Note: the PDK is modified. The flow below ran on ASAP7 with modified .lib files, in which the cells' delays, pin capacitances and power were randomly rescaled. The results are therefore not those of the original ASAP7. The other PDK files (.lef, .gds, wire RC) are unchanged.

[src/rtl/data_demux_router_if.sv]
// Handshake bundle for data_demux_router.
//   Producer side : In, in_valid, sel  -> router ; in_ready <- router
//   Channel 0     : S_0, s0_valid      <- router ; s0_ready -> router
//   Channel 1     : S_1, s1_valid      <- router ; s1_ready -> router
// The slave modport is the router's view; master is the surrounding environment.
interface data_demux_router_if #(
  parameter int unsigned WIDTH = 16
) ();
  logic [WIDTH-1:0] In;
  logic             in_valid;
  logic             sel;
  logic             in_ready;
  logic [WIDTH-1:0] S_0;
  logic             s0_valid;
  logic             s0_ready;
  logic [WIDTH-1:0] S_1;
  logic             s1_valid;
  logic             s1_ready;

  modport master (
    output In, in_valid, sel, s0_ready, s1_ready,
    input  in_ready, S_0, s0_valid, S_1, s1_valid
  );

  modport slave (
    input  In, in_valid, sel, s0_ready, s1_ready,
    output in_ready, S_0, s0_valid, S_1, s1_valid
  );
endinterface

[src/rtl/data_demux_router.sv]
// Registered 1-to-2 demultiplexer. Each word on bus.In is steered by bus.sel into one of two
// per-channel FIFOs; each channel presents its head word on S_0 / S_1 with its own valid/ready.
// A full channel only blocks words addressed to it.
//   clk   : rising-edge clock
//   rst_n : synchronous active-low reset (flushes both FIFOs, clears outputs)
//   bus   : data_demux_router_if.slave (producer handshake + two consumer channels)
module data_demux_router #(
  parameter int unsigned WIDTH = 16,
  parameter int unsigned DEPTH = 2,
  parameter int unsigned PTR_W = $clog2(DEPTH)
) (
  input logic                clk,
  input logic                rst_n,
  data_demux_router_if.slave bus
);

  localparam logic [PTR_W:0]   CntFull = (PTR_W+1)'(DEPTH);
  localparam logic [PTR_W:0]   CntOne  = (PTR_W+1)'(1);
  localparam logic [PTR_W-1:0] PtrOne  = PTR_W'(1);

  logic [WIDTH-1:0] mem_q  [2][DEPTH];
  logic [PTR_W-1:0] wptr_q [2];
  logic [PTR_W-1:0] wptr_d [2];
  logic [PTR_W-1:0] rptr_q [2];
  logic [PTR_W-1:0] rptr_d [2];
  logic [PTR_W:0]   cnt_q  [2];
  logic [PTR_W:0]   cnt_d  [2];
  // Registered head word; keeps the last popped value while the channel is empty.
  logic [WIDTH-1:0] head_q [2];
  logic [WIDTH-1:0] head_d [2];

  logic [1:0] full;
  logic [1:0] valid;
  logic [1:0] ready;
  logic [1:0] push;
  logic [1:0] pop;
  logic       accept;

  always_comb begin
    full  = '0;
    valid = '0;
    for (int c = 0; c < 2; c++) begin
      full[c]  = (cnt_q[c] == CntFull);
      valid[c] = (cnt_q[c] != '0);
    end
  end

  assign ready = {bus.s1_ready, bus.s0_ready};

  // Depends only on sel and registered full flags, never on the consumer ready inputs.
  assign bus.in_ready = rst_n & (bus.sel ? ~full[1] : ~full[0]);

  assign accept = bus.in_valid & bus.in_ready;
  assign push   = {accept & bus.sel, accept & ~bus.sel};
  assign pop    = valid & ready;

  always_comb begin
    for (int c = 0; c < 2; c++) begin
      wptr_d[c] = wptr_q[c];
      rptr_d[c] = rptr_q[c];
      cnt_d[c]  = cnt_q[c];
      head_d[c] = head_q[c];

      if (push[c]) wptr_d[c] = wptr_q[c] + PtrOne;
      if (pop[c])  rptr_d[c] = rptr_q[c] + PtrOne;

      case ({push[c], pop[c]})
        2'b10:   cnt_d[c] = cnt_q[c] + CntOne;
        2'b01:   cnt_d[c] = cnt_q[c] - CntOne;
        default: cnt_d[c] = cnt_q[c];
      endcase

      // Next head is the incoming word when it lands in the slot the read pointer moves to
      // (empty FIFO, or the only entry being popped); otherwise it is already in memory.
      if (cnt_d[c] != '0) begin
        if (push[c] && (rptr_d[c] == wptr_q[c])) begin
          head_d[c] = bus.In;
        end else begin
          head_d[c] = mem_q[c][rptr_d[c]];
        end
      end
    end
  end

  always_ff @(posedge clk) begin
    if (!rst_n) begin
      for (int c = 0; c < 2; c++) begin
        wptr_q[c] <= '0;
        rptr_q[c] <= '0;
        cnt_q[c]  <= '0;
        head_q[c] <= '0;
      end
    end else begin
      for (int c = 0; c < 2; c++) begin
        wptr_q[c] <= wptr_d[c];
        rptr_q[c] <= rptr_d[c];
        cnt_q[c]  <= cnt_d[c];
        head_q[c] <= head_d[c];
      end
    end
  end

  // Storage needs no reset; entries are only read once written.
  always_ff @(posedge clk) begin
    for (int c = 0; c < 2; c++) begin
      if (push[c]) mem_q[c][wptr_q[c]] <= bus.In;
    end
  end

  assign bus.S_0      = head_q[0];
  assign bus.s0_valid = valid[0];
  assign bus.S_1      = head_q[1];
  assign bus.s1_valid = valid[1];

endmodule

[src/flat_wrapper.sv]
// flat-port wrapper written by rule: the top's interface ports become plain ports
module data_demux_router_flat 
#(
  parameter int unsigned WIDTH = 16,
  parameter int unsigned DEPTH = 2,
  parameter int unsigned PTR_W = $clog2(DEPTH)
)
  (clk, rst_n, bus_In, bus_in_valid, bus_sel, bus_s0_ready, bus_s1_ready, bus_in_ready, bus_S_0, bus_s0_valid, bus_S_1, bus_s1_valid);
  data_demux_router_if #(.WIDTH(WIDTH)) bus_i ();
  input logic clk;
  input logic rst_n;
  input wire logic [$bits(bus_i.In)-1:0] bus_In;
  input wire logic [$bits(bus_i.in_valid)-1:0] bus_in_valid;
  input wire logic [$bits(bus_i.sel)-1:0] bus_sel;
  input wire logic [$bits(bus_i.s0_ready)-1:0] bus_s0_ready;
  input wire logic [$bits(bus_i.s1_ready)-1:0] bus_s1_ready;
  output wire logic [$bits(bus_i.in_ready)-1:0] bus_in_ready;
  output wire logic [$bits(bus_i.S_0)-1:0] bus_S_0;
  output wire logic [$bits(bus_i.s0_valid)-1:0] bus_s0_valid;
  output wire logic [$bits(bus_i.S_1)-1:0] bus_S_1;
  output wire logic [$bits(bus_i.s1_valid)-1:0] bus_s1_valid;
  assign bus_i.In = bus_In;
  assign bus_i.in_valid = bus_in_valid;
  assign bus_i.sel = bus_sel;
  assign bus_i.s0_ready = bus_s0_ready;
  assign bus_i.s1_ready = bus_s1_ready;
  assign bus_in_ready = bus_i.in_ready;
  assign bus_S_0 = bus_i.S_0;
  assign bus_s0_valid = bus_i.s0_valid;
  assign bus_S_1 = bus_i.S_1;
  assign bus_s1_valid = bus_i.s1_valid;
  data_demux_router #(.WIDTH(WIDTH), .DEPTH(DEPTH), .PTR_W(PTR_W)) u_core (.clk(clk), .rst_n(rst_n), .bus(bus_i));
endmodule
[config.mk]
export PLATFORM = asap7
export DESIGN_NAME = data_demux_router_flat
export DESIGN_NICKNAME = d
export VERILOG_FILES = /design/src/rtl/data_demux_router_if.sv /design/src/rtl/data_demux_router.sv /design/src/flat_wrapper.sv
export SDC_FILE = /design/constraint.sdc
export NUM_CORES = 1
export LEC_CHECK = 0
export BUFFER_PORTS_ARGS = -buffer_cell BUFx2_ASAP7_75t_R
export CORE_MARGIN = 1
export CORE_UTILIZATION = 35
export CORNER = TC
export CTS_BUF_LIST = BUFx4_ASAP7_75t_R
export DETAILED_ROUTE_END_ITERATION = 7
export PLACE_DENSITY = 0.61
export RECOVER_POWER = 25
export SLEW_MARGIN = 20
export SYNTH_ARGS = -nofsm -noshare
export SYNTH_HDL_FRONTEND = slang
export SYNTH_SLANG_ARGS = --single-unit
export TC_NLDM_LIB_FILES = /design/modified/asap7sc7p5t_AO_RVT_TT_nldm_211120.lib /design/modified/asap7sc7p5t_INVBUF_RVT_TT_nldm_220122.lib /design/modified/asap7sc7p5t_OA_RVT_TT_nldm_211120.lib /design/modified/asap7sc7p5t_SIMPLE_RVT_TT_nldm_211120.lib /design/modified/asap7sc7p5t_SEQ_RVT_TT_nldm_220123.lib
[constraint.sdc]
# times in ps, capacitances in fF
create_clock -name clk -period 540 [get_ports clk]
set_input_delay 135 -clock clk [delete_from_list [all_inputs] [get_ports clk]]
set_output_delay 135 -clock clk [all_outputs]
set_load 1 [all_outputs]
[asap7_excerpts/config.mk]
# Excerpt of asap7/config.mk
# The design's config.mk overrides what is set with ?=.
export DONT_USE_CELLS          = *x1p*_ASAP7* *xp*_ASAP7*
export DONT_USE_CELLS          += SDF* ICG*
export MIN_ROUTING_LAYER       ?= M2
export MIN_CLK_ROUTING_LAYER   ?= M4
export MAX_ROUTING_LAYER       ?= M7
[asap7_excerpts/tech.lef]
# Excerpt of asap7/lef/asap7_tech_1x_201209.lef
LAYER M1
  TYPE ROUTING ;
  DIRECTION VERTICAL ;
  PITCH 0.036 ;
  WIDTH 0.018 ;
END M1
LAYER M2
  TYPE ROUTING ;
  DIRECTION HORIZONTAL ;
  WIDTH 0.018 ;
  PITCH 0.045 0.036 ;
END M2
LAYER M3
  TYPE ROUTING ;
  DIRECTION VERTICAL ;
  PITCH 0.036 ;
  WIDTH 0.018 ;
END M3
LAYER M4
  TYPE ROUTING ;
  DIRECTION HORIZONTAL ;
  PITCH 0.048 ;
  WIDTH 0.024 ;
END M4
LAYER M5
  TYPE ROUTING ;
  DIRECTION VERTICAL ;
  PITCH 0.048 ;
  WIDTH 0.024 ;
END M5
LAYER M6
  TYPE ROUTING ;
  DIRECTION HORIZONTAL ;
  PITCH 0.064 ;
  WIDTH 0.032 ;
END M6
LAYER M7
  TYPE ROUTING ;
  DIRECTION VERTICAL ;
  PITCH 0.064 ;
  WIDTH 0.032 ;
  TYPE ROUTING ;
  DIRECTION VERTICAL ;
END M7
# Excerpt of asap7/lef/asap7sc7p5t_28_R_1x_220121a.lef
SITE asap7sc7p5t
  CLASS CORE ;
  SIZE 0.054 BY 0.270 ;
END asap7sc7p5t
[asap7_excerpts/setRC.tcl]
# Excerpt of asap7/setRC.tcl
# Resistance in kohm and capacitance in fF, per um of wire. Final timing uses extracted values instead.
set_layer_rc -layer M2 -resistance 4.62311E-02 -capacitance 1.84542E-01
set_layer_rc -layer M3 -resistance 3.63251E-02 -capacitance 1.53955E-01
set_layer_rc -layer M4 -resistance 2.03083E-02 -capacitance 1.89434E-01
set_layer_rc -layer M5 -resistance 1.93005E-02 -capacitance 1.71593E-01
set_layer_rc -layer M6 -resistance 1.18619E-02 -capacitance 1.76146E-01
set_layer_rc -layer M7 -resistance 1.25311E-02 -capacitance 1.47030E-01
set_wire_rc -signal -resistance 3.23151E-02 -capacitance 1.73323E-01
set_wire_rc -clock -resistance 5.13971E-02 -capacitance 1.44549E-01
[asap7_excerpts/modified/cells.lib]
/* modified .lib (not the original values) */
/* Excerpt of the modified library that the flow read. Cells: for some kinds of gate, the type with
   the most instances after synthesis of the first run. Some cells of the worst setup path after
   layout of the first run are included. Some of that path's arcs have their delay table, with only
   the index points near the path's slews and loads. Of an arc's conditions, only those that set its
   delay on the path are kept. Further tables are examples, with their first few index points only.
   Units and nominal conditions, the same in each file, are given once. Everything else is left out.
   */
/* /design/modified/asap7sc7p5t_AO_RVT_TT_nldm_211120.lib (modified) */
library (asap7sc7p5t_AO_RVT_TT_nldm_211120) {
  delay_model : table_lookup;
  capacitive_load_unit (1,ff);
  leakage_power_unit : "1pW";
  time_unit : "1ps";
  voltage_unit : "1V";
  input_threshold_pct_fall : 50;
  input_threshold_pct_rise : 50;
  nom_voltage : 0.7;
  output_threshold_pct_fall : 50;
  output_threshold_pct_rise : 50;
  slew_lower_threshold_pct_fall : 10;
  slew_lower_threshold_pct_rise : 10;
  slew_upper_threshold_pct_fall : 90;
  slew_upper_threshold_pct_rise : 90;
  lu_table_template (delay_template_7x7_x1) {
    variable_1 : input_net_transition;
    variable_2 : total_output_net_capacitance;
  }
  power_lut_template (power_template_7x7_x1) {
    variable_1 : input_transition_time;
    variable_2 : total_output_net_capacitance;
  }
  cell (AO21x1_ASAP7_75t_R) {
    area : 0.08748;
    leakage_power () {
      value : 178.36;
    }
    pin (Y) {
      direction : output;
      function : "(A1 * A2) + (B)";
      timing () {
        related_pin : "A1";
        timing_sense : positive_unate;
        timing_type : combinational;
        cell_rise (delay_template_7x7_x1) {
          index_1 ("5, 10, 20");
          index_2 ("0.72, 1.44");
          values ( \
            "28.4402, 34.0222", \
            "30.3299, 35.9093", \
            "33.8012, 39.3865" \
          );
        }
      }
      internal_power () {
        related_pin : "B";
        when : "(!A1 * !A2)";
        rise_power (power_template_7x7_x1) {
          index_1 ("5, 10, 20");
          index_2 ("0.72, 1.44, 2.88");
          values ( \
            "0.125329, 0.130356, 0.134472", \
            "0.120171, 0.124914, 0.129181", \
            "0.115117, 0.119114, 0.124498" \
          );
        }
      }
    }
    pin (A1) {
      direction : input;
      capacitance : 0.472621;
      rise_capacitance : 0.472621;
      fall_capacitance : 0.465357;
    }
    pin (A2) {
      direction : input;
      capacitance : 0.484517;
      rise_capacitance : 0.484517;
      fall_capacitance : 0.484168;
    }
    pin (B) {
      direction : input;
      capacitance : 0.485126;
      rise_capacitance : 0.479833;
      fall_capacitance : 0.485126;
    }
  }
}
/* /design/modified/asap7sc7p5t_INVBUF_RVT_TT_nldm_220122.lib (modified) */
library (asap7sc7p5t_INVBUF_RVT_TT_nldm_211120) {
  lu_table_template (delay_template_7x7_x1) {
    variable_1 : input_net_transition;
    variable_2 : total_output_net_capacitance;
  }
  cell (BUFx2_ASAP7_75t_R) {
    area : 0.0729;
    leakage_power () {
      value : 245.567;
    }
    pin (Y) {
      direction : output;
      function : "A";
      timing () {
        related_pin : "A";
        timing_sense : positive_unate;
        timing_type : combinational;
        cell_fall (delay_template_7x7_x1) {
          index_1 ("10, 20");
          index_2 ("1.44, 2.88");
          values ( \
            "22.7744, 26.2439", \
            "26.9328, 30.3056" \
          );
        }
      }
    }
    pin (A) {
      direction : input;
      capacitance : 0.571679;
      rise_capacitance : 0.571679;
      fall_capacitance : 0.571626;
    }
  }
  cell (INVx1_ASAP7_75t_R) {
    area : 0.04374;
    leakage_power () {
      value : 73.6687;
    }
    pin (Y) {
      direction : output;
      function : "!A";
      timing () {
        related_pin : "A";
        timing_sense : negative_unate;
        timing_type : combinational;
        cell_rise (delay_template_7x7_x1) {
          index_1 ("40, 80, 160");
          index_2 ("2.88, 5.76");
          values ( \
            "25.9772, 36.7649", \
            "35.6414, 49.974", \
            "48.8161, 68.7891" \
          );
        }
      }
    }
    pin (A) {
      direction : input;
      capacitance : 0.595131;
      rise_capacitance : 0.595131;
      fall_capacitance : 0.594861;
    }
  }
}
/* /design/modified/asap7sc7p5t_OA_RVT_TT_nldm_211120.lib (modified) */
library (asap7sc7p5t_OA_RVT_TT_nldm_211120) {
  lu_table_template (delay_template_7x7_x1) {
    variable_1 : input_net_transition;
    variable_2 : total_output_net_capacitance;
  }
  cell (OA211x2_ASAP7_75t_R) {
    area : 0.11664;
    pin (Y) {
      direction : output;
      function : "(A1 * B * C) + (A2 * B * C)";
      timing () {
        related_pin : "B";
        timing_sense : positive_unate;
        timing_type : combinational;
        when : "(A1 * A2 * C)";
        cell_fall (delay_template_7x7_x1) {
          index_1 ("5, 10");
          index_2 ("1.44, 2.88, 5.76");
          values ( \
            "40.7044, 45.355, 52.8116", \
            "42.7291, 47.4186, 54.8312" \
          );
        }
      }
    }
    pin (A1) {
      direction : input;
      capacitance : 0.439283;
      rise_capacitance : 0.434811;
      fall_capacitance : 0.439283;
    }
    pin (A2) {
      direction : input;
      capacitance : 0.465217;
      rise_capacitance : 0.464986;
      fall_capacitance : 0.465217;
    }
    pin (B) {
      direction : input;
      capacitance : 0.354431;
      rise_capacitance : 0.354431;
      fall_capacitance : 0.348794;
    }
    pin (C) {
      direction : input;
      capacitance : 0.364009;
      rise_capacitance : 0.364009;
      fall_capacitance : 0.35627;
    }
  }
  cell (OAI21x1_ASAP7_75t_R) {
    area : 0.11664;
    leakage_power () {
      value : 204.524;
    }
    pin (Y) {
      direction : output;
      function : "(!A1 * !A2) + (!B)";
    }
    pin (A1) {
      direction : input;
      capacitance : 1.00116;
      rise_capacitance : 1.00116;
      fall_capacitance : 0.987345;
    }
    pin (A2) {
      direction : input;
      capacitance : 0.857247;
      rise_capacitance : 0.857247;
      fall_capacitance : 0.85718;
    }
    pin (B) {
      direction : input;
      capacitance : 1.12562;
      rise_capacitance : 1.1237;
      fall_capacitance : 1.12562;
    }
  }
}
/* /design/modified/asap7sc7p5t_SIMPLE_RVT_TT_nldm_211120.lib (modified) */
library (asap7sc7p5t_SIMPLE_RVT_TT_nldm_211120) {
  lu_table_template (delay_template_7x7_x1) {
    variable_1 : input_net_transition;
    variable_2 : total_output_net_capacitance;
  }
  power_lut_template (power_template_7x7_x1) {
    variable_1 : input_transition_time;
    variable_2 : total_output_net_capacitance;
  }
  cell (AND2x2_ASAP7_75t_R) {
    area : 0.08748;
    pin (Y) {
      direction : output;
      function : "(A * B)";
      timing () {
        related_pin : "A";
        timing_sense : positive_unate;
        timing_type : combinational;
        cell_rise (delay_template_7x7_x1) {
          index_1 ("20, 40, 80");
          index_2 ("1.44, 2.88");
          values ( \
            "38.7036, 44.7174", \
            "45.1044, 51.2187", \
            "54.3002, 60.6764" \
          );
        }
      }
    }
    pin (A) {
      direction : input;
      capacitance : 0.497826;
      rise_capacitance : 0.497826;
      fall_capacitance : 0.484206;
    }
    pin (B) {
      direction : input;
      capacitance : 0.542112;
      rise_capacitance : 0.541806;
      fall_capacitance : 0.542112;
    }
  }
  cell (AND3x1_ASAP7_75t_R) {
    area : 0.08748;
    leakage_power () {
      value : 223.687;
    }
    pin (Y) {
      direction : output;
      function : "(A * B * C)";
    }
    pin (A) {
      direction : input;
      capacitance : 0.607448;
      rise_capacitance : 0.606775;
      fall_capacitance : 0.607448;
    }
    pin (B) {
      direction : input;
      capacitance : 0.569605;
      rise_capacitance : 0.569605;
      fall_capacitance : 0.557334;
    }
    pin (C) {
      direction : input;
      capacitance : 0.568859;
      rise_capacitance : 0.568859;
      fall_capacitance : 0.555455;
    }
  }
  cell (NAND2x1_ASAP7_75t_R) {
    area : 0.08748;
    leakage_power () {
      value : 117.694;
    }
    pin (Y) {
      direction : output;
      function : "(!A) + (!B)";
      timing () {
        related_pin : "B";
        timing_sense : negative_unate;
        timing_type : combinational;
        cell_fall (delay_template_7x7_x1) {
          index_1 ("20, 40, 80");
          index_2 ("0.72, 1.44");
          values ( \
            "9.60285, 12.3223", \
            "12.1295, 15.8852", \
            "15.0222, 20.1046" \
          );
        }
      }
    }
    pin (A) {
      direction : input;
      capacitance : 1.01989;
      rise_capacitance : 1.01989;
      fall_capacitance : 0.98259;
    }
    pin (B) {
      direction : input;
      capacitance : 1.02004;
      rise_capacitance : 1.01851;
      fall_capacitance : 1.02004;
    }
  }
  cell (NOR2x1_ASAP7_75t_R) {
    area : 0.08748;
    leakage_power () {
      value : 192.848;
    }
    pin (Y) {
      direction : output;
      function : "(!A * !B)";
      timing () {
        related_pin : "A";
        timing_sense : negative_unate;
        timing_type : combinational;
        cell_rise (delay_template_7x7_x1) {
          index_1 ("5, 10");
          index_2 ("0.72, 1.44");
          values ( \
            "12.2499, 15.953", \
            "14.2345, 17.9669" \
          );
        }
      }
      internal_power () {
        related_pin : "B";
        rise_power (power_template_7x7_x1) {
          index_1 ("5, 10, 20");
          index_2 ("0.72, 1.44");
          values ( \
            "0.16878, 0.172088", \
            "0.163429, 0.168519", \
            "0.159755, 0.162467" \
          );
        }
      }
    }
    pin (A) {
      direction : input;
      capacitance : 1.11151;
      rise_capacitance : 1.06975;
      fall_capacitance : 1.11151;
    }
    pin (B) {
      direction : input;
      capacitance : 1.12907;
      rise_capacitance : 1.12907;
      fall_capacitance : 1.12633;
    }
  }
  cell (OR2x2_ASAP7_75t_R) {
    area : 0.08748;
    leakage_power () {
      value : 271.837;
    }
    pin (Y) {
      direction : output;
      function : "(A) + (B)";
      timing () {
        related_pin : "A";
        timing_sense : positive_unate;
        timing_type : combinational;
        cell_rise (delay_template_7x7_x1) {
          index_1 ("5, 10, 20");
          index_2 ("1.44, 2.88");
          values ( \
            "18.5032, 21.8771", \
            "20.2675, 23.6573", \
            "23.6351, 26.9812" \
          );
        }
      }
    }
    pin (A) {
      direction : input;
      capacitance : 0.440844;
      rise_capacitance : 0.431048;
      fall_capacitance : 0.440844;
    }
    pin (B) {
      direction : input;
      capacitance : 0.453065;
      rise_capacitance : 0.453065;
      fall_capacitance : 0.452016;
    }
  }
  cell (XNOR2x2_ASAP7_75t_R) {
    area : 0.16038;
    leakage_power () {
      value : 293.306;
    }
    pin (Y) {
      direction : output;
      function : "(A * B) + (!A * !B)";
      timing () {
        related_pin : "A";
        timing_sense : positive_unate;
        timing_type : combinational;
        when : "B";
        cell_rise (delay_template_7x7_x1) {
          index_1 ("5, 10");
          index_2 ("1.44, 2.88");
          values ( \
            "27.0364, 31.5991", \
            "28.4619, 33.024" \
          );
        }
      }
    }
    pin (A) {
      direction : input;
      capacitance : 1.14773;
      rise_capacitance : 1.1427;
      fall_capacitance : 1.14773;
    }
    pin (B) {
      direction : input;
      capacitance : 1.10961;
      rise_capacitance : 1.10961;
      fall_capacitance : 0.986209;
    }
  }
}
/* /design/modified/asap7sc7p5t_SEQ_RVT_TT_nldm_220123.lib (modified) */
library (asap7sc7p5t_SEQ_RVT_TT_nldm_220123) {
  lu_table_template (delay_template_7x7) {
    variable_1 : input_net_transition;
    variable_2 : total_output_net_capacitance;
  }
  power_lut_template (passive_power_template_7x1) {
    variable_1 : input_transition_time;
  }
  cell (DFFHQNx1_ASAP7_75t_R) {
    area : 0.2916;
    leakage_power () {
      value : 411.229;
    }
    pin (QN) {
      direction : output;
      function : "IQN";
      timing () {
        related_pin : "CLK";
        timing_sense : non_unate;
        timing_type : rising_edge;
        cell_fall (delay_template_7x7) {
          index_1 ("10, 20, 40, 80");
          index_2 ("2.88, 5.76, 11.52");
          values ( \
            "95.8793, 115.513, 148.103", \
            "101.048, 120.687, 153.288", \
            "109.94, 129.582, 162.208", \
            "122.171, 141.825, 174.437" \
          );
        }
      }
    }
    pin (CLK) {
      direction : input;
      capacitance : 0.493725;
      rise_capacitance : 0.493446;
      fall_capacitance : 0.493725;
      internal_power () {
        when : "(!D * !QN)";
        fall_power (passive_power_template_7x1) {
          index_1 ("5, 10, 20");
          values ( \
            "0.648436, 0.644558, 0.637892" \
          );
        }
      }
    }
    pin (D) {
      direction : input;
      capacitance : 0.581175;
      rise_capacitance : 0.581175;
      fall_capacitance : 0.577934;
    }
    ff (IQN,IQNN) {
      clocked_on : "CLK";
      next_state : "!D";
    }
  }
}
The following results are with the modified .lib, not the original.
## Word level (Yosys, flattened, before mapping)

Memories as Yosys holds them, arrays and structs flattened.
Cells that the tools add are included.

| operators by class | value |
|---|---|
| $add $sub $neg | 8 |
| order comparisons | 6 |
| bitwise operators | 20 |
| reductions and logical operators | 9 |
| muxes and demuxes | 38 |
| equality and inequality tests | 8 |

Operators by type and width:

| operator | count |
|---|---|
| $mux W16 | 14 |
| $mux W32 | 4 |
| $demux W16 S1 | 2 |
| $reduce_or A32 Y1 | 1 |
| $mux W1 | 14 |
| $eq A2 B2 Y1 const B | 4 |
| $ge A2 B2 Y1 const B | 4 |
| $not A1 Y2 | 4 |
| $or A1 B1 Y1 | 8 |
| $pmux W2 S2 | 2 |
| $reduce_bool A2 Y1 | 4 |
| $add A1 B1 Y1 const B | 4 |
| $add A2 B1 Y2 const B | 2 |
| $and A1 B1 Y1 | 4 |
| $eq A2 B1 Y1 const B | 2 |
| $logic_and A1 B1 Y1 | 4 |
| $lt A2 B1 Y1 const B | 2 |
| $mux W2 | 2 |
| $sub A2 B1 Y2 const B | 2 |
| $not A1 Y1 | 3 |
| $and A2 B2 Y2 | 1 |
| $eq A1 B1 Y1 | 2 |

| storage, ports and cells | value |
|---|---|
| input port bits | 22 |
| word-level logic and storage cells | 94 |
| output and inout port bits | 35 |
| register bits after elaboration | 0 |
| memories | 5 |
| memory bits (writable) | 104 |

Memories:

| name | words | bits a word | rd ports | clocked after memory_dff | write ports | line | RTL |
|---|---|---|---|---|---|---|---|
| u_core.mem_q | 2 | 32 | 2 | 0 | 1 | data_demux_router.sv:21 | `logic [WIDTH-1:0] mem_q [2][DEPTH];` |
| u_core.head_q | 2 | 16 | 2 | 0 | 2 | data_demux_router.sv:29 | `logic [WIDTH-1:0] head_q [2];` |
| u_core.cnt_q | 2 | 2 | 2 | 0 | 2 | data_demux_router.sv:26 | `logic [PTR_W:0] cnt_q [2];` |
| u_core.rptr_q | 2 | 1 | 2 | 0 | 2 | data_demux_router.sv:24 | `logic [PTR_W-1:0] rptr_q [2];` |
| u_core.wptr_q | 2 | 1 | 2 | 0 | 2 | data_demux_router.sv:22 | `logic [PTR_W-1:0] wptr_q [2];` |

## Depth between registers and ports, before layout

Gate-level depths: netlist of the first run.

| logic depth | value |
|---|---|
| depth in word-level cells | 11 |
| depth in mapped cells | 10 |
| mapped depth without buffers | 6 |

## Worst setup path before layout of the first run

Ideal clock, no wire load.

| timing path | value |
|---|---|
| path type | input to register |
| start | input rst_n |
| end | memory u_core.head_q[1][5] (netlist: u_core.head_q[0][21]) |
| setup time | 26.4 ps |
| data arrival time | 444.1 ps |
| buffers on the path | 3 |
| setup slack | 69.5 ps |
| stages on the path | 9 |
| data required time | 513.6 ps |
| path through | BUFx2 NAND3x1 AO211x2 AO21x1 OAI21x1 BUFx2 AOI211x1 OA211x2 BUFx2 |

RTL lines:

| what | line | RTL |
|---|---|---|
| from (decl) | flat_wrapper.sv:11 | `input logic rst_n;` |
| to (decl) | data_demux_router.sv:29 |  |

## The excerpt's cells in the synthesized netlist of the first run

Cells by type:

| library cell | count | area of all instances (sq um) |
|---|---|---|
| DFFHQNx1 | 104 | 30.326 |
| AO21x1 | 85 | 7.436 |
| NOR2x1 | 51 | 4.461 |
| BUFx2 | 50 | 3.645 |
| NAND2x1 | 42 | 3.674 |
| INVx1 | 40 | 1.750 |
| AND3x1 | 34 | 2.974 |
| OAI21x1 | 23 | 2.683 |
| OR2x2 | 18 | 1.575 |
| OA211x2 | 17 | 1.983 |
| AND2x2 | 8 | 0.700 |
| XNOR2x2 | 3 | 0.481 |
| types not in the excerpt (11) | 69 | 10.425 |
| all cells | 544 | 72.113 |

## Worst setup path after layout of the first run, arc by arc

Extracted parasitics: loads include the wires, and delays are computed at the effective capacitance, not at the whole load.

| start of the path | value |
|---|---|
| path type | register to output |
| clock arrival at the launching flip-flop | 78.7 ps |

Arc by arc:

| library cell | arc | transitions | input wire delay (ps) | input slew (ps) | output load (fF) | arc delay (ps) |
|---|---|---|---|---|---|---|
| DFFHQNx1 | CLK -> QN | rise -> fall | 0.0 | 36.2 | 4.59 | 119.7 |
| INVx1 | A -> Y | fall -> rise | 0.4 | 75.9 | 2.91 | 34.7 |
| AND2x2 | A -> Y | rise -> rise | 0.1 | 40.6 | 1.78 | 46.7 |
| NAND2x1 | B -> Y | rise -> fall | 0.1 | 23.2 | 0.40 | 8.7 |
| OA211x2 | B -> Y | fall -> fall | 0.0 | 9.6 | 0.70 | 40.1 |
| BUFx2 | A -> Y | fall -> fall | 0.1 | 15.6 | 1.14 | 24.4 |

| at the end point | value |
|---|---|
| data arrival time | 353.8 ps |
| data required time | 405.0 ps |
| setup slack | 51.2 ps |

The following results are with the modified .lib, not the original.
==> Implementation_results.wiki, run 1 <==
{| class="wikitable"
! Metric !! Value
|-
| Xor and xnor area share after synthesis || 0.667%
|-
| Post-synthesis sequential area ratio || 42.1%
|-
| Clock slew at reported path FFs || 36 ps
|-
| Post-synthesis cell type count || 23
|-
| Number of clock sinks || 104
|-
| Via count of the first global-routing pass || 4463
|-
| M4 Wirelength || 109 um
|-
| Setup slack, reg-to-reg || 56 ps
|-
| Critical register-to-register path startpoint || u_core.cnt_q[0][0]
|-
| Reported leakage power || 108 nW
|-
| Biggest cell delay along the critical path || 120 ps
|-
| Startpoint of the tightest hold check path || u_core.mem_q[0][18]
|-
| Post-route fraction of the period consumed by the critical path || 90.5%
|-
| Full die area || 267 um^2
|-
| Wire length on M2 || 582 um
|-
| Tot GR Track Use || 6.35%
|-
| Share of synthesized cell area in and, or, nand and nor gates || 20.0%
|-
| Final period demand of the worst path || 489 ps
|-
| Clk Latency, worst-skew pair || 80 ps
|-
| Yosys synthesis warning count || 1
|-
| Setup Skew || 6.04 ps
|-
| Fin nets || 594
|-
| Top Metal Used || M5
|-
| Initial core utilization || 35.9%
|-
| DRT Pass-1 Iters || 3
|-
| Cell with the largest stage delay on the worst path || DFFHQNx1_ASAP7_75t_R
|-
| Overall power consumption || 617 uW
|-
| M3 wire length || 616 um
|-
| Netlist area before placement || 72.1 um^2
|-
| Placed wire-length estimate || 899 um
|-
| First DRT Iteration DRCs || 176
|-
| CORE AREA || 201 um^2
|-
| Top cells by area in the synthesized netlist || DFFHQNx1_ASAP7_75t_R, AO21x1_ASAP7_75t_R, NOR2x1_ASAP7_75t_R
|-
| MaxCap Viol Count || 0
|-
| Pin count of the biggest net entering global routing || 33
|-
| Area share of the leading cell type in the synthesized netlist || 42.1%
|-
| Post-synthesis adder-cell area fraction || 0%
|-
| Post-synth top area cell || DFFHQNx1_ASAP7_75t_R
|-
| Sum of negative setup slack || 0 ps
|-
| H-tree lvl count || 3
|-
| Fraction of layout cells with a size suffix above 1 || 24.4%
|-
| Residual DRC count || 0
|-
| Worst max-slew margin expressed relative to the limit || 46.6%
|-
| Core utilization of the finished layout || 39.4%
|-
| Number of vias after detailed routing || 4636
|-
| Area of all sequential standard cells || 30.3 um^2
|-
| Tightest Pin Transition || 171 ps
|-
| Count of instances resized after the clock tree is built || 0
|-
| Peak clock frequency supported by timing || 2050 MHz
|-
| Antenna-violating nets left || 0
|-
| Most used DFF post-synth || DFFHQNx1_ASAP7_75t_R
|-
| Critical path origin || u_core.cnt_q[0][3]
|-
| Hold buffer count at CTS || 0
|-
| Die boundary width || 16.4 um
|-
| Syn Area/Cell || 0.133 um^2
|-
| Filler cells || 973
|-
| Average detailed-routed wire length per instance || 1.98 um
|-
| Largest family of logic cells by synthesized area || compound AO/OA/AOI/OAI gates
|-
| Final-layout worst hold slack || 75.7 ps
|-
| Drt via density || 6.81
|-
| Worst path cell trace || INVx1 -> AND2x2 -> NAND2x1 -> OA211x2 -> BUFx2
|-
| Final Hold Viols || 0
|-
| Unrepaired setup endpoints after global routing || false
|-
| Count of boundary I/O pins || 57
|-
| Maximum ir drop on the vdd rail || 1.96 mV
|-
| CTS tree || built
|-
| Setup Fix Bufs, Post-CTS || 0
|-
| Number of port buffers || 56
|-
| Critical path capture point type || output port
|-
| Post-synth ARST share || 0%
|-
| Critical Path Start Type || flop
|-
| Post-synthesis register bit count || 104
|-
| Final setup fails || 0
|-
| Pwr Density || 7790 nW/um^2
|-
| Critical path class || flop to output port
|-
| Top cells by count, synth || DFFHQNx1_ASAP7_75t_R, AO21x1_ASAP7_75t_R, NOR2x1_ASAP7_75t_R
|-
| Global-route wire length before repair || 2180 um
|-
| Grt total ovfl || 0
|-
| Worst EP required || 405 ps
|-
| Compound-cell area share of the yosys netlist || 29.0%
|-
| Net Count, Synth || 566
|-
| Count of pins over their slew limit || 0
|-
| Crit path DAT || 354 ps
|-
| Detailed-route wire length || 1350 um
|-
| Run status || complete, no violations
|-
| Row Count || 52
|-
| Total inserted antenna cells || 0
|-
| Longest Clk Path Bufs || 2
|-
| Worst hold-check path type || flop to flop
|-
| Gate Count Post-Synth || 544
|-
| Cell at the root of the clock tree || BUFx4_ASAP7_75t_R
|-
| Most instantiated library cell after synthesis || DFFHQNx1_ASAP7_75t_R
|-
| Area grow syn2layout || 9.81%
|-
| Total area of multi-input combinational cells || 35.8 um^2
|-
| Number of buffers created by CTS || 9
|-
| Die H || 16.4 um
|-
| Final RePlAce weighted congestion || 0.532
|-
| Worst Path Max Fanout || 5
|}
[cell families (layout without fill, tap and decap cells)]
| kind of cell | after synthesis | after routing |
|---|---|---|
| simple gates | 162 | 162 |
| compound gates | 178 | 178 |
| buf+inv | 97 | 130 |
| xor+xnor | 3 | 3 |
| flops | 104 | 104 |
[layout make-up]
cell class	instances	share of cell area, %
well taps	104	3.83
multi-input cells	343	45.2
clock inverters	7	2.01
inverters	41	2.28
clock buffers	9	1.16
repair buffers	73	7.18
flip-flops and latches	104	38.3
[routing by layer]
layer	GRT usage, %	vias to the layer above
M1	-	1887
M5	1.67	0
M2	15.0	2498
M3	12.0	212
M4	2.47	39
M7	0	-
M6	0	0
[registers in the layout, indices dropped and copies added (netlist names)]
register	cells
u_core.rptr_q	2
u_core.wptr_q	2
u_core.head_q	32
u_core.cnt_q	4
u_core.mem_q	64
[worst paths after layout]
kind / endpoint / cells past startpoint
max reg2reg: u_core.head_q[0][15] / 8
max: bus_in_ready / 5
min: u_core.mem_q[0][18] / 1
min reg2reg: u_core.mem_q[0][18] / 1
[where the power goes]
part	leakage, nW	switching, mW	internal, mW
clock network	3.23	0.0877	0.0347
registers	42.3	0.0313	0.333
logic	62.4	0.0534	0.0764
total	108	0.172	0.444
[layout by cell type (no fill, tap or decap), types with 18 or more instances in the layout]
cell type,n
AND3x1_ASAP7_75t_R,34
NAND2x1_ASAP7_75t_R,42
AO21x1_ASAP7_75t_R,84
OAI21x1_ASAP7_75t_R,23
NOR2x1_ASAP7_75t_R,51
BUFx2_ASAP7_75t_R,60
DFFHQNx1_ASAP7_75t_R,104
INVx1_ASAP7_75t_R,40
OR2x2_ASAP7_75t_R,18
[through the flow]
step           area (um^2)  instances  setup slack (ps)
2_1_floorplan         72.1        544              69.5
3_3_place_gp          76.7        665              29.5
3_5_place_dp          76.7        665              22.3
4_1_cts               79.2        681              46.3
5_1_grt               79.2        681              35.2
6_report              79.2        681              51.2
[critical path, delay by kind of cell, from the launching register on]
family,cells,cell delay (ps)
simple gates,2,55
flops,1,120
compound gates,1,40
buf+inv,2,59
Note: power is estimated with default switching activity, not from simulation.
==> run 2: changes to the inputs <==
Settings changed: CORE_MARGIN 1 to 0.5.
The following results are with the modified .lib, not the original.
==> Implementation_results.wiki, run 2 (synthesis results as in run 1) <==
{| class="wikitable"
! Metric !! Value
|-
| Levels on crit path || 5 (unchanged)
|-
| Die H || 15.4 um (was 16.4 um)
|-
| Placed wire-length estimate || 873 um (was 899 um)
|-
| Setup slack, reg-to-reg || 63 ps (was 56 ps)
|-
| Final RePlAce weighted congestion || 0.547 (was 0.532)
|-
| Antenna-violating nets left || 0 (unchanged)
|-
| Final-layout worst hold slack || 76.3 ps (was 75.7 ps)
|-
| Post-route fraction of the period consumed by the critical path || 91.1% (was 90.5%)
|-
| Most frequent cells in the layout || DFFHQNx1_ASAP7_75t_R, AO21x1_ASAP7_75t_R, BUFx2_ASAP7_75t_R (unchanged)
|-
| Worst path cell trace || INVx1 -> AND2x2 -> NAND2x1 -> OA211x2 -> BUFx2 (unchanged)
|-
| DP Area || 76.8 um^2 (was 76.7 um^2)
|-
| Initial core utilization || 35.2% (was 35.9%)
|-
| CORE AREA || 205 um^2 (was 201 um^2)
|-
| Count of placed standard cells including taps || 667 (was 665)
|-
| Worst Path Max Fanout || 5 (unchanged)
|-
| Setup Fix Bufs, Post-CTS || 0 (unchanged)
|-
| Worst EP required || 405 ps (about the same)
|-
| Critical path capture point type || output port (unchanged)
|-
| MaxCap Viol Count || 0 (unchanged)
|-
| Critical Path Start Type || flop (unchanged)
|-
| Pin count of the biggest net entering global routing || 33 (unchanged)
|-
| Critical path origin || u_core.cnt_q[0][3] (unchanged)
|-
| Number of flip-flops under the largest register name || 64 (unchanged)
|-
| Area grow syn2layout || 8.61% (was 9.81%)
|-
| Average detailed-routed wire length per instance || 1.94 um (was 1.98 um)
|-
| Total inserted antenna cells || 0 (unchanged)
|-
| CTS tree || built (unchanged)
|-
| Detailed-route wire length || 1320 um (was 1350 um)
|-
| Final Hold Viols || 0 (unchanged)
|-
| Grt total ovfl || 0 (unchanged)
|-
| Count of pins over their slew limit || 0 (unchanged)
|-
| Cell at the root of the clock tree || BUFx4_ASAP7_75t_R (unchanged)
|-
| Die boundary width || 15.4 um (was 16.4 um)
|-
| Maximum ir drop on the vdd rail || 2.02 mV (was 1.96 mV)
|-
| Residual DRC count || 0 (unchanged)
|-
| Total area of multi-input combinational cells || 35.8 um^2 (unchanged)
|-
| Fin nets || 594 (unchanged)
|-
| Tightest Pin Transition || 181 ps (was 171 ps)
|-
| Worst hold-check path type || flop to flop (unchanged)
|-
| Via count of the first global-routing pass || 4413 (was 4463)
|-
| Overall power consumption || 611 uW (was 617 uW)
|-
| Largest delay share family, worst path || flip-flops (unchanged)
|-
| Unrepaired setup endpoints after global routing || false (unchanged)
|-
| Number of vias after detailed routing || 4634 (was 4636)
|-
| Clock slew at reported path FFs || 36 ps (about the same)
|-
| Row Count || 53 (was 52)
|-
| Hold buffer count at CTS || 0 (unchanged)
|-
| End point of the critical path || bus_in_ready (unchanged)
|-
| Pwr Density || 7800 nW/um^2 (was 7790 nW/um^2)
|-
| First DRT Iteration DRCs || 81 (was 176)
|-
| Summed area of non-filler cells in the final layout || 78.3 um^2 (was 79.2 um^2)
|-
| Final setup fails || 0 (unchanged)
|-
| Critical path class || flop to output port (unchanged)
|-
| Most common cell after layout, fill and taps aside || DFFHQNx1_ASAP7_75t_R (unchanged)
|-
| DRT Pass-1 Iters || 4 (was 3)
|-
| Crit path DAT || 357 ps (was 354 ps)
|-
| Critical register-to-register path startpoint || u_core.cnt_q[0][0] (unchanged)
|-
| Tot GR Track Use || 7.16% (was 6.35%)
|-
| Number of clock sinks || 104 (unchanged)
|-
| Reported leakage power || 108 nW (about the same)
|-
| Biggest cell delay along the critical path || 121 ps (was 120 ps)
|-
| Cells on worst reg2reg path || 7 (was 8)
|-
| Peak clock frequency supported by timing || 2030 MHz (was 2050 MHz)
|-
| H-tree lvl count || 3 (unchanged)
|-
| Global-route wire length before repair || 2130 um (was 2180 um)
|-
| Clk Latency, worst-skew pair || 78 ps (was 80 ps)
|-
| Buffers and inverters on the worst path || 2 (unchanged)
|-
| Run status || complete, no violations (unchanged)
|-
| Fraction of layout cells with a size suffix above 1 || 24.4% (unchanged)
|-
| Filler cells || 987 (was 973)
|-
| Count of instances resized after the clock tree is built || 0 (unchanged)
|-
| Cell with the largest stage delay on the worst path || DFFHQNx1_ASAP7_75t_R (unchanged)
|-
| Count of boundary I/O pins || 57 (unchanged)
|-
| Longest Clk Path Bufs || 2 (unchanged)
|-
| R2R Path End || u_core.head_q[0][2] (was u_core.head_q[0][15])
|-
| Number of standard cells in the final layout excluding fillers || 683 (was 681)
|-
| Area of all sequential standard cells || 30.3 um^2 (unchanged)
|-
| Sum of negative setup slack || 0 ps (unchanged)
|-
| Final period demand of the worst path || 492 ps (was 489 ps)
|-
| Setup Skew || 6.10 ps (was 6.04 ps)
|-
| Full die area || 236 um^2 (was 267 um^2)
|-
| Worst max-slew margin expressed relative to the limit || 43.5% (was 46.6%)
|-
| Number of port buffers || 56 (unchanged)
|-
| Drt via density || 6.78 (was 6.81)
|-
| Number of buffers created by CTS || 9 (unchanged)
|}
==> run 2: final cells by class <==
cell class / instances / share of cell area [%]
flip-flops and latches: 104 / 38.7
inverters: 41 / 2.31
clock inverters: 6 / 0.726
well taps: 106 / 3.95
clock buffers: 10 / 1.30
repair buffers: 73 / 7.26
multi-input cells: 343 / 45.7
==> run 2: metal layers <==
metal	track usage [%]	part of all wire (%)	wire length [um]	up-vias
M4	1.72	6.3	83	37
M2	18.0	46	615	2513
M7	0	0	0	-
M3	13.2	45	594	197
M6	0	0	0	0
M5	2.18	2.3	30	0
M1	-	-	-	1887
==> run 2: how the worst min path moves through the flow <==
stage | slack [ps] | startpoint | depth (start not counted) | to
floorplan | 75 | u_core.mem_q[0][16] | 1 | u_core.mem_q[0][16]
finish | 76 | u_core.mem_q[0][20] | 1 | u_core.mem_q[0][20]
global placement | 77 | u_core.mem_q[0][18] | 1 | u_core.mem_q[0][18]
global route | 72 | bus_In[2] | 3 | u_core.mem_q[0][18]
CTS | 74 | bus_In[4] | 3 | u_core.mem_q[0][20]
detailed placement | 78 | u_core.mem_q[0][23] | 1 | u_core.mem_q[0][23]
==> run 2: report_power, final <==
| group | switching [mW] | internal, mW | total, mW | leakage (nW) |
|---|---|---|---|---|
| clock network | 0.0828 | 0.0343 | 0.117 | 3.14 |
| logic | 0.0527 | 0.0765 | 0.129 | 62.4 |
| registers | 0.0315 | 0.333 | 0.365 | 42.3 |
| total | 0.167 | 0.444 | 0.611 | 108 |
==> run 2: worst reg2reg max path, stage delays in order (launching register included) <==
cell	delay [ps]
DFFHQNx1_ASAP7_75t_R	125
NAND2x1_ASAP7_75t_R	42
AO21x1_ASAP7_75t_R	56
AND3x1_ASAP7_75t_R	51
AO21x2_ASAP7_75t_R	62
BUFx6f_ASAP7_75t_R	48
AOI21x1_ASAP7_75t_R	28
AOI221x1_ASAP7_75t_R	36
==> run 2: through the flow <==
stage / utilization, % / setup slack (ps)
after detailed placement: 37.5 / 49.8
after global placement: 37.5 / 54.8
final: 38.2 / 48.1
after floorplan: - / 69.5
after CTS: 38.3 / 44.9
after global routing: 38.2 / 34.5
